**config.mk**
```make
export PLATFORM = asap7
export DESIGN_NAME = mux8_rr_arbiter_flat
export DESIGN_NICKNAME = d
export VERILOG_FILES = /design/src/rtl/mux8_rr_arbiter_pkg.sv /design/src/rtl/mux8_rr_arbiter_if.sv /design/src/rtl/mux8_rr_arbiter_rr_pick8.sv /design/src/rtl/mux8_rr_arbiter.sv /design/src/flat_wrapper.sv
export SDC_FILE = /design/constraint.sdc
export NUM_CORES = 1
export LEC_CHECK = 0
export ABC_AREA = 1
export BUFFER_PORTS_ARGS = -buffer_cell BUFx2_ASAP7_75t_R
export CORE_ASPECT_RATIO = 1.5
export CORE_MARGIN = 1
export CORE_UTILIZATION = 40
export CORNER = TC
export DETAILED_ROUTE_END_ITERATION = 7
export PLACE_DENSITY = 0.72
export SYNTH_ARGS = -nofsm -noshare
export SYNTH_HDL_FRONTEND = slang
export SYNTH_HIERARCHICAL = 1
export SYNTH_MINIMUM_KEEP_SIZE = 0
export SYNTH_SLANG_ARGS = --single-unit
```
**constraint.sdc**
```tcl
# times in ps, capacitances in fF
create_clock -name clk -period 580 [get_ports clk]
set_input_delay 87 -clock clk [delete_from_list [all_inputs] [get_ports clk]]
set_output_delay 87 -clock clk [all_outputs]
set_load 2 [all_outputs]
```
**src/rtl/mux8_rr_arbiter_pkg.sv**
```systemverilog
// Shared constants, state encoding and datapath helpers for the 8-way round-robin mux arbiter.
package mux8_rr_arbiter_pkg;

    localparam int unsigned N_REQ        = 8;
    localparam int unsigned SELW         = 3;
    localparam int unsigned CNTW         = 3;
    localparam int unsigned MAX_HOLD_DEF = 4;

    typedef enum logic {
        ST_IDLE  = 1'b0,
        ST_GRANT = 1'b1
    } state_t;

    // 8:1 bit mux built as two 4:1 muxes followed by a 2:1 mux.
    function automatic logic mux8(input logic [N_REQ-1:0] a, input logic [SELW-1:0] s);
        logic [1:0] w_lvl;
        w_lvl[0] = a[{1'b0, s[1:0]}];
        w_lvl[1] = a[{1'b1, s[1:0]}];
        return w_lvl[s[2]];
    endfunction

    // One-hot encode a requester index.
    function automatic logic [N_REQ-1:0] onehot(input logic [SELW-1:0] idx);
        return N_REQ'(1) << idx;
    endfunction

endpackage

```
**src/rtl/mux8_rr_arbiter_if.sv**
```systemverilog
// Request/data bus between requesters and the arbiter.
interface mux8_rr_arbiter_if;
    import mux8_rr_arbiter_pkg::*;

    logic [N_REQ-1:0] req;
    logic [N_REQ-1:0] din;
    logic [N_REQ-1:0] gnt;
    logic [SELW-1:0]  sel;
    logic             dout;
    logic             dout_valid;
    logic             busy;

    modport master (
        output req, din,
        input  gnt, sel, dout, dout_valid, busy
    );

    modport slave (
        input  req, din,
        output gnt, sel, dout, dout_valid, busy
    );

endinterface

```
**src/rtl/mux8_rr_arbiter_rr_pick8.sv**
```systemverilog
// Round-robin picker: first set request at or after ptr, wrapping mod 8.
module rr_pick8
    import mux8_rr_arbiter_pkg::*;
(
    input  logic [N_REQ-1:0] i_req,
    input  logic [SELW-1:0]  i_ptr,
    output logic [SELW-1:0]  o_winner_c,
    output logic             o_any_c
);

    logic [2*N_REQ-1:0] w_dbl;
    logic [N_REQ-1:0]   w_rot;
    logic [SELW-1:0]    w_ffs;

    // Rotate right by ptr so the search always starts at bit 0.
    assign w_dbl = {i_req, i_req};
    assign w_rot = w_dbl[{1'b0, i_ptr} +: N_REQ];

    // Find first set bit of the rotated vector (lowest index wins).
    always_comb begin
        w_ffs = '0;
        for (int i = int'(N_REQ) - 1; i >= 0; i--) begin
            if (w_rot[i]) w_ffs = SELW'(i);
        end
    end

    // Undo the rotation; 3-bit addition wraps mod 8.
    assign o_winner_c = w_ffs + i_ptr;
    assign o_any_c    = |i_req;

endmodule

```
**src/rtl/mux8_rr_arbiter.sv**
```systemverilog
// Round-robin arbiter owning the select of the shared 8:1 bit mux, with capped bursts.
module mux8_rr_arbiter
    import mux8_rr_arbiter_pkg::*;
#(
    parameter int unsigned MAX_HOLD = MAX_HOLD_DEF
)(
    input  logic                     clk,
    input  logic                     rst,
    mux8_rr_arbiter_if.slave         bus
);

    state_t           r_state, w_state_nxt;
    logic [SELW-1:0]  r_ptr,   w_ptr_nxt;
    logic [CNTW-1:0]  r_cnt,   w_cnt_nxt;
    logic [N_REQ-1:0] r_gnt,   w_gnt_nxt;
    logic [SELW-1:0]  r_sel,   w_sel_nxt;
    logic             r_dout,  w_dout_nxt;
    logic             r_dout_valid, w_dout_valid_nxt;

    logic [SELW-1:0]  w_pick_ptr;
    logic [SELW-1:0]  w_winner;
    logic             w_any;
    logic             w_beat;
    logic             w_last;
    logic             w_mux;

    // While granting, the search for the next owner starts just past the current one.
    assign w_pick_ptr = (r_state == ST_GRANT) ? (r_sel + SELW'(1)) : r_ptr;
    assign w_beat     = (r_state == ST_GRANT) && bus.req[r_sel];
    assign w_last     = (r_cnt == CNTW'(MAX_HOLD - 1));
    assign w_mux      = mux8(bus.din, r_sel);

    rr_pick8 u_pick (
        .i_req      (bus.req),
        .i_ptr      (w_pick_ptr),
        .o_winner_c (w_winner),
        .o_any_c    (w_any)
    );

    // Register all state and outputs; reset drops any in-flight burst.
    always_ff @(posedge clk or posedge rst) begin
        if (rst) begin
            r_state      <= ST_IDLE;
            r_ptr        <= '0;
            r_cnt        <= '0;
            r_gnt        <= '0;
            r_sel        <= '0;
            r_dout       <= 1'b0;
            r_dout_valid <= 1'b0;
        end else begin
            r_state      <= w_state_nxt;
            r_ptr        <= w_ptr_nxt;
            r_cnt        <= w_cnt_nxt;
            r_gnt        <= w_gnt_nxt;
            r_sel        <= w_sel_nxt;
            r_dout       <= w_dout_nxt;
            r_dout_valid <= w_dout_valid_nxt;
        end
    end

    // Next-state: grant on request, count beats, release and re-pick without a bubble.
    always_comb begin
        w_state_nxt      = r_state;
        w_ptr_nxt        = r_ptr;
        w_cnt_nxt        = r_cnt;
        w_gnt_nxt        = r_gnt;
        w_sel_nxt        = r_sel;
        w_dout_nxt       = r_dout;
        w_dout_valid_nxt = 1'b0;

        case (r_state)
            ST_IDLE: begin
                if (w_any) begin
                    w_state_nxt = ST_GRANT;
                    w_gnt_nxt   = onehot(w_winner);
                    w_sel_nxt   = w_winner;
                    w_cnt_nxt   = '0;
                end
            end
            ST_GRANT: begin
                if (w_beat) begin
                    w_dout_nxt       = w_mux;
                    w_dout_valid_nxt = 1'b1;
                end
                if (!w_beat || w_last) begin
                    w_ptr_nxt = w_pick_ptr;
                    if (w_any) begin
                        w_gnt_nxt = onehot(w_winner);
                        w_sel_nxt = w_winner;
                        w_cnt_nxt = '0;
                    end else begin
                        w_state_nxt = ST_IDLE;
                        w_gnt_nxt   = '0;
                    end
                end else begin
                    w_cnt_nxt = r_cnt + CNTW'(1);
                end
            end
        endcase
    end

    assign bus.gnt        = r_gnt;
    assign bus.sel        = r_sel;
    assign bus.dout       = r_dout;
    assign bus.dout_valid = r_dout_valid;
    assign bus.busy       = (r_state == ST_GRANT);

endmodule

```
**src/flat_wrapper.sv**
```systemverilog
// flat-port wrapper written by rule: the top's interface ports become plain ports
module mux8_rr_arbiter_flat import mux8_rr_arbiter_pkg::*;
#(
    parameter int unsigned MAX_HOLD = MAX_HOLD_DEF
)
  (clk, rst, bus_req, bus_din, bus_gnt, bus_sel, bus_dout, bus_dout_valid, bus_busy);
  mux8_rr_arbiter_if bus_i ();
  input  logic clk;
  input  logic rst;
  input wire logic [$bits(bus_i.req)-1:0] bus_req;
  input wire logic [$bits(bus_i.din)-1:0] bus_din;
  output wire logic [$bits(bus_i.gnt)-1:0] bus_gnt;
  output wire logic [$bits(bus_i.sel)-1:0] bus_sel;
  output wire logic [$bits(bus_i.dout)-1:0] bus_dout;
  output wire logic [$bits(bus_i.dout_valid)-1:0] bus_dout_valid;
  output wire logic [$bits(bus_i.busy)-1:0] bus_busy;
  assign bus_i.req = bus_req;
  assign bus_i.din = bus_din;
  assign bus_gnt = bus_i.gnt;
  assign bus_sel = bus_i.sel;
  assign bus_dout = bus_i.dout;
  assign bus_dout_valid = bus_i.dout_valid;
  assign bus_busy = bus_i.busy;
  mux8_rr_arbiter #(.MAX_HOLD(MAX_HOLD)) u_core (.clk(clk), .rst(rst), .bus(bus_i));
endmodule
```
Word level (Yosys, flattened, before mapping):

Index checks and enable logic that the tools add are counted.
Widths: inputs -> output; s select.

* add/sub/neg operators: 3
* $mul: 0
* divide/modulo/power cells: 0
* magnitude comparators: 4
* eq/ne operators: 3
* shifts and indexed selects: 2
* multiplexer cells: 32
* bitwise gates (word level): 1
* reductions and logical operators: 7

Operators with widths (count)
* $mux 3: 13
* $mux 8: 3
* $pmux 8 s2: 1
* $shiftx 16x4->8: 1
* $pmux 3 s2: 2
* $mux 1: 9
* $lt 3x4->1 const B: 2
* $reduce_or 8->1: 1
* $shl 1x3->8 const A: 1
* $add 3x1->3 const B: 2
* $reduce_and 2->1: 3
* $bmux 1 s2: 2
* $lt 2x4->1 const B: 1
* $ne 2x2->1 const B: 2
* $add 3x3->3: 1
* $bmux 1 s3: 1
* $eq 3x2->1 const B: 1
* $lt 1x2->1 const B: 1
* $pmux 1 s2: 1
* $logic_and 1x1->1: 1
* $logic_not 1->1: 1
* $logic_or 1x1->1: 1
* $not 1->1: 1

* register bits: 20
* latch bits: 0
* memory bits (writable): 0
* ROM bits: 0
* input port bits: 18
* output and inout port bits: 14
* word-level logic and storage cells: 59
* memories kept: 0

Depth between registers and ports, before layout:

Gate-level depths: netlist (run 1).

* word-level depth: 16
* gate-level depth with buffers: 21
* mapped depth without buffers: 19

By module:

The synthesis (run 1) kept the hierarchy.

Modules (own cells, without submodules)
* mux8_rr_arbiter: instances 1, cells an instance 157, area each 20.427 um^2, seq. area each 7.582 um^2
* rr_pick8: instances 1, cells an instance 142, area each 15.134 um^2, seq. area each 0.000 um^2

Worst setup path after synthesis (run 1):

OpenSTA, ideal clock, no wires.

* kind: reg-to-reg
* start: reg u_core.r_state, in the netlist u_core/bus.busy
* end: reg u_core.r_gnt[5], in the netlist u_core/bus.gnt[5]
* setup time: 22.7 ps
* data arrival time: 526.0 ps
* data required time: 557.3 ps
* slack: 31.3 ps
* stages on the path, launching flop included: 21
* path buffers: 3
* clock period less this slack: 548.7 ps
* path through: DFFASRHQNx1 -> BUFx2 -> INVx2 -> NOR2x1 -> AO21x1 -> BUFx12f -> BUFx6f -> NAND2x1 -> AND3x1 -> OAI21x1 -> NAND2x2 -> INVx1 -> OAI21x1 -> AND3x2 -> FAx1 -> XOR2x2 -> XNOR2x1 -> OA21x2 -> AND3x1 -> NAND2x1 -> NAND2x1

* word-level cells in the longest chain between the ends: 15
* elaborated cells between the ends (all ways): 23
* those cells by class: 1 x add/sub; 2 x eq/ne; 2 x shift; 13 x mux; 1 x bitwise; 4 x reduce/logical

RTL lines
* start, declared: line mux8_rr_arbiter.sv:12 `state_t r_state, w_state_nxt;`
* start signal, assigned: line mux8_rr_arbiter.sv:51 `r_state <= w_state_nxt;`
* $mux 3 *: line mux8_rr_arbiter.sv:28 `assign w_pick_ptr = (r_state == ST_GRANT) ? (r_sel + SELW'(1)) : r_ptr;`
* net u_core.w_pick_ptr[0]: line mux8_rr_arbiter.sv:20 `logic [SELW-1:0] w_pick_ptr;`
* $shiftx 16x4->8: line mux8_rr_arbiter_rr_pick8.sv:17 `assign w_rot = w_dbl[{1'b0, i_ptr} +: N_REQ];`
* $mux 3 (8 in series): line mux8_rr_arbiter_rr_pick8.sv:23 `if (w_rot[i]) w_ffs = SELW'(i);`
* $add 3x3->3 *: line mux8_rr_arbiter_rr_pick8.sv:28 `assign o_winner_c = w_ffs + i_ptr;`
* net u_core.w_winner[2]: line mux8_rr_arbiter.sv:21 `logic [SELW-1:0] w_winner;`
* $shl 1x3->8 *: line mux8_rr_arbiter_pkg.sv:24 `return N_REQ'(1) << idx;`
* $mux 8: line mux8_rr_arbiter.sv:87 `if (w_any) begin`
* $mux 8: line mux8_rr_arbiter.sv:85 `if (!w_beat || w_last) begin`
* $pmux 8 s2 *: line mux8_rr_arbiter.sv:71 `case (r_state)`
* end signal, assigned: line mux8_rr_arbiter.sv:54 `r_gnt <= w_gnt_nxt;`
* end, declared: line mux8_rr_arbiter.sv:15 `logic [N_REQ-1:0] r_gnt, w_gnt_nxt;`

Mark *: on every way through the listed nets, which the timed path passes. The rest lies on a longest branch. The select of a mux whose other input is x is not followed.
A chain may end at the register's enable or synchronous reset.

Worst setup path in the final report (run 1):

Same ends and word-level chain as after synthesis.

==> flow_metrics.tcl, run 1 <==
set metrics [dict create \
    path_buf_inv 4 \
    synthesis.instances 299 \
    synth_ff_type "DFFASRHQNx1" \
    grt-ovfl-total 0 \
    synthArstFlopShare 1.000 \
    post_route_cells_drive_above_1_share 0.2565 \
    crit_start "u_core/bus.busy" \
    worstHoldPathType "reg -> reg" \
    first_global_vias 2558 \
    worst_pin_slew_ps 174.3 \
    wl_um 678 \
    start_util 0.4090 \
    final_cell_mix "66 x NAND2x1, 44 x OAI21x1, 33 x AOI21x1, 31 x BUFx2, 29 x INVx1" \
    critPathLaunchType "register" \
    final_nets 368 \
    firstDrtPassIters 4 \
    ios 32 \
    drc 0 \
    highest_layer "M5" \
    synthesis.area_um2 35.56 \
    path_depth 19 \
    dp_worst_setup_slack_ps 39.01 \
    wl_m2_um 223 \
    gp_congestion 0.5858 \
    relSlewSlack 0.4555 \
    dr_wl_m3_um 405 \
    cts_hold_buf 0 \
    ys_seq_elements 20 \
    diodes 0 \
    grt_max_degree 21 \
    place.port_buffers 31 \
    worst_slack_ps 37.85 \
    max_freq_ghz 1.845 \
    avgSynthCellArea_um2 0.1189 \
    htree_levels 1 \
    hp-start "u_core/r_ptr[1]" \
    cp.arrival_ps 578 \
    yosysWarnings 34 \
    crit_path_top_delay_cell "DFFASRHQNx1" \
    final_common_cell "NAND2x1" \
    crit_path_max_incr_delay_ps 68 \
    path_class "reg -> reg" \
    dieWidth_um 9.698 \
    outcome "complete, no violations" \
    fin_skew_ps 2.559 \
    seq_area_frac_synth 0.2132 \
    insertion_delay_ps 51 \
    ctsResizeCount 0 \
    rsz0062_at_grt "no" \
    core_um2 86.96 \
    crit_path_frequent_cell "NAND2x1" \
    worstPathMaxFanout 20 \
    holdPathStages 1 \
    drt-vias-per-instance 5.949 \
    finalCritPeriodShare 0.9347 \
    fin_setup_tns_ps 0 \
    numCtsBuffers 3 \
    r2r_cells 19 \
    instances_no_fill 431 \
    drv_cap 0 \
    die_area_um2 131.4 \
    avgRoutedWirePerCell_um 1.573 \
    cp-end-kind "register" \
    maxSlewViolCount 0 \
    critical_path_required_ps 616 \
    cts-root-buf "BUFx4" \
    numClockSinks 20 \
    final_antenna_net_count 0 \
    period_needed_ps 542.2 \
    die_h_um 13.55 \
    clk_pin_slew_ps 22 \
    dr.first_iter.drc_count 23 \
    placed_cells 428 \
    final-setup-viol-count 0 \
    reg2reg_from "u_core/bus.busy" \
    max-clock-path-buffers 2 \
    vias 2564 \
    dp_hpwl_um 568.4 \
    dr_wl_m4_um 27 \
    postCtsSetupBuffers 0 \
    grt_usage 0.06480 \
    cts_tree "done" \
    rows 42 \
    cp_top_family "simple AND/OR/NAND/NOR gates" \
    grt_pass1_wl_um 1130 \
    synth.distinct_cells 33 \
    syn2layout_area_growth_pct 13.49 \
    crit_chain "INVx2 -> NOR2x1 -> AO21x1 -> BUFx6f -> INVx11 -> NAND2x1 -> AOI21x1 -> OAI21x1 -> NAND2x2 -> INVx2 -> AOI21x1 -> AND3x2 -> FAx1 -> XOR2x2 -> XNOR2x1 -> OA21x2 -> AND3x1 -> NAND2x1 -> NAND2x1" \
    finalHoldViolCount 0 \
]
-- layer usage --
layer,vias to the layer above,GRT usage
M1,1037,-
M2,1425,0.1259
M3,85,0.1573
M4,17,0.006375
M5,0,0.02022
M6,0,0
M7,-,0
-- cell usage after synthesis (3+ instances only) --
| master | count | share of area |
|---|---|---|
| AND2x2 | 3 | 0.0074 |
| AND3x1 | 18 | 0.044 |
| OAI21x1 | 44 | 0.14 |
| AO21x1 | 7 | 0.017 |
| AOI21x1 | 33 | 0.11 |
| INVx1 | 29 | 0.036 |
| NOR2x2 | 6 | 0.025 |
| INVx2 | 6 | 0.0098 |
| BUFx3 | 3 | 0.0074 |
| DFFASRHQNx1 | 20 | 0.21 |
| BUFx6f | 3 | 0.012 |
| XOR2x2 | 3 | 0.014 |
| NOR2x1 | 12 | 0.030 |
| BUFx4f | 3 | 0.0098 |
| OA21x2 | 8 | 0.023 |
| NAND2x1 | 66 | 0.16 |
| NAND2x2 | 13 | 0.053 |
-- worst reg2reg max path, delay by kind of cell, from the launching register on --
kind            cells  stage delay, ps
fa+ha+maj           1              22
xor+xnor            2              68
simple gates        7             148
buf+inv             4              96
compound gates      5             124
flops               1              68
-- registers in the layout (all words and copies together), names as in the netlist --
register	cells
u_core/bus.busy	1
u_core/bus.dout	1
u_core/bus.dout_valid	1
u_core/bus.gnt	8
u_core/bus.sel	3
u_core/r_cnt	3
u_core/r_ptr	3
-- through the flow --
stage               utilization  hold slack (ps)  instance area (um2)
floorplan                     -            52.81                36.39
global placement         0.4606            55.35                40.05
detailed placement       0.4606            56.39                40.05
CTS                      0.4641            55.95                40.36
global route             0.4641            58.86                40.36
finish                   0.4641            56.51                40.36
-- kinds of logic (layout without fill, tap and decap cells) --
logic type,count (synthesis),count (layout),share of synthesized area
AND/OR/NAND/NOR,128,128,0.3559
AO/OA/AOI/OAI,92,92,0.2927
buffers and inverters,52,81,0.1082
flip-flops,20,20,0.2132
XOR/XNOR,5,5,0.02296
adder cells (fa/ha/maj),1,1,0.005740
other,1,20,0.001230
-- final cells by class --
class                   count  area [um2]
clock buffers               3      0.3062
fillers                   489       46.60
inverters                  38       1.954
multi-input cells         226       24.09
flip-flops and latches     20       7.582
well taps                  84       2.449
tie cells                  20      0.8748
repair buffers             40       3.106
-- worst paths after layout --
path                                      to  slack (ps)
max reg2reg                u_core/bus.gnt[5]          38
min reg2reg                  u_core/r_ptr[1]          57
max                        u_core/bus.gnt[5]          38
min                          u_core/r_ptr[1]          57
min in group asynchronous    u_core/bus.dout          72
max in group asynchronous  u_core/bus.gnt[2]         475
Power of run 1 is not shown: default switching activity piles up to over one toggle a cycle in this logic, so the estimate is an artifact.
==> run 2, diff against run 1 <==
- CORE_UTILIZATION: 40 -> 60
- HOLD_SLACK_MARGIN: default -> 15.0
- PLACE_DENSITY: 0.72 -> 0.95
- RECOVER_POWER: default -> 100
==> flow_metrics.tcl, run 2 (synthesized netlist as in run 1, its figures left out) <==
set metrics [dict create \
    finalCritPeriodShare 0.9698 \
    final_common_cell "NAND2x1" \
    r2r_setup_slack_ps 18 \
    grt-ovfl-total 0 \
    multi_input_area_um2 24.09 \
    postCtsSetupBuffers 0 \
    die_area_um2 94.68 \
    crit_start "u_core/bus.busy" \
    numCtsBuffers 3 \
    crit_chain "INVx3 -> NOR2x1 -> AO21x1 -> BUFx6f -> INVx11 -> NAND2x1 -> AOI21x1 -> OAI21x1 -> NAND2x2 -> INVx2 -> AOI21x1 -> AND3x2 -> FAx1 -> XOR2x2 -> XNOR2x1 -> OA21x2 -> AND3x1 -> NAND2x1 -> NAND2x1" \
    largest_reg_flops 8 \
    critical_path_required_ps 607 \
    path_depth 19 \
    grt_usage 0.08977 \
    critPathLaunchType "register" \
    cts-root-buf "BUFx2" \
    regArea_um2 7.582 \
    clk_pin_slew_ps 32 \
    start_util 0.6238 \
    max-clock-path-buffers 2 \
    diodes 0 \
    worstPathMaxFanout 20 \
    vias 2591 \
    cts_tree "done" \
    core_um2 57.01 \
    period_needed_ps 562.5 \
    rows 34 \
    outcome "complete, no violations" \
    firstDrtPassIters 2 \
    post_route_cells_drive_above_1_share 0.2464 \
    htree_levels 1 \
    rsz0062_at_grt "no" \
    avgRoutedWirePerCell_um 1.591 \
    relSlewSlack 0.4634 \
    syn2layout_area_growth_pct 11.31 \
    critPathCapture "u_core/bus.gnt[7]" \
    ios 32 \
    cp.arrival_ps 590 \
    gp_congestion 0.5470 \
    final_nets 366 \
    place.port_buffers 31 \
    worstHoldPathType "reg -> reg" \
    first_global_vias 2569 \
    finalHoldViolCount 0 \
    dieWidth_um 8.285 \
    wl_um 657 \
    grt_max_degree 21 \
    fin_skew_ps 4.000 \
    insertion_delay_ps 46 \
    crit_path_top_delay_cell "DFFASRHQNx1" \
    r2r_cells 19 \
    final_antenna_net_count 0 \
    dr.first_iter.drc_count 48 \
    crit_path_max_incr_delay_ps 74 \
    cp-end-kind "register" \
    crit_path_frequent_cell "NAND2x1" \
    reg2reg_from "u_core/bus.busy" \
    dp_hpwl_um 568.4 \
    fin_setup_tns_ps 0 \
    final-setup-viol-count 0 \
    worst_pin_slew_ps 171.7 \
    numClockSinks 20 \
    grt_pass1_wl_um 1106 \
    path_buf_inv 4 \
    final_cell_mix "66 x NAND2x1, 44 x OAI21x1, 35 x BUFx2, 33 x AOI21x1, 31 x INVx1" \
    cp_top_family "simple AND/OR/NAND/NOR gates" \
    path_class "reg -> reg" \
    drc 0 \
    drv_cap 0 \
    timing.rr.end "u_core/bus.gnt[7]" \
    maxSlewViolCount 0 \
    fill_cells 296 \
    max_freq_ghz 1.778 \
    die_h_um 11.43 \
    drt-vias-per-instance 6.274 \
]
==> run 2: cell types whose count changed in the layout (fill, tap and decap cells not counted), sizes merged <==
cell / previous run / this run
BUF: 43 / 41
==> run 2: how the worst min path moves through the flow <==
stage	startpoint	to	slack, ps	cells past startpoint
after global placement	u_core/r_cnt[2]	u_core/r_cnt[2]	55	1
final	u_core/r_ptr[1]	u_core/r_ptr[1]	56	1
after floorplan	u_core/r_cnt[2]	u_core/r_cnt[2]	53	1
after global routing	u_core/r_ptr[1]	u_core/r_ptr[1]	57	1
after detailed placement	u_core/r_cnt[2]	u_core/r_cnt[2]	58	1
after CTS	u_core/r_cnt[2]	u_core/r_cnt[2]	56	1
==> run 2: cell type report <==
class | instances | share of cell area
sequential | 20 | 0.1915
timing repair buffer | 38 | 0.07366
inverter | 38 | 0.04862
clock buffer | 3 | 0.005525
tap | 68 | 0.05009
tie | 20 | 0.02210
multi-input combinational | 226 | 0.6085
==> run 2: worst reg2reg max path, stage by stage (launching register included) <==
cell,delay [ps]
DFFASRHQNx1,74
INVx3,28
NOR2x1,18
AO21x1,27
BUFx6f,32
INVx11,27
NAND2x1,26
AOI21x1,22
OAI21x1,19
NAND2x2,23
INVx2,14
AOI21x1,22
AND3x2,36
FAx1,22
XOR2x2,42
XNOR2x1,27
OA21x2,31
AND3x1,29
NAND2x1,12
NAND2x1,14
==> run 2: timing repair <==
| item | CTS | global route |
|---|---|---|
| hold buffers | 0 | 0 |
| resized for setup | 0 | 1 |
| endpoints found under the hold margin | 0 | 0 |
| setup endpoints to repair | 0 | 1 |
==> run 2: per-layer routing <==
layer | wire length, um | up-vias | global-route usage
M7 | 0 | - | 0
M6 | 0 | 0 | 0
M5 | 35 | 0 | 0.03807
M4 | 31 | 25 | 0.008411
M3 | 404 | 105 | 0.2266
M2 | 185 | 1427 | 0.1525
M1 | - | 1034 | -
==> run 2: stage by stage <==
stage | setup slack, ps | area (um2) | util | cells | hold WS (ps)
4_1_cts | 17.96 | 39.63 | 0.6951 | 413 | 56.45
5_1_grt | 2.901 | 39.58 | 0.6944 | 413 | 57.21
6_report | 17.51 | 39.58 | 0.6944 | 413 | 56.31
3_5_place_dp | 20.54 | 39.41 | 0.6913 | 410 | 57.84
3_3_place_gp | 33.38 | 39.41 | 0.6913 | 410 | 54.92
2_1_floorplan | 31.33 | 36.39 | - | 318 | 52.81
Power of run 2 is left out for the same reason.
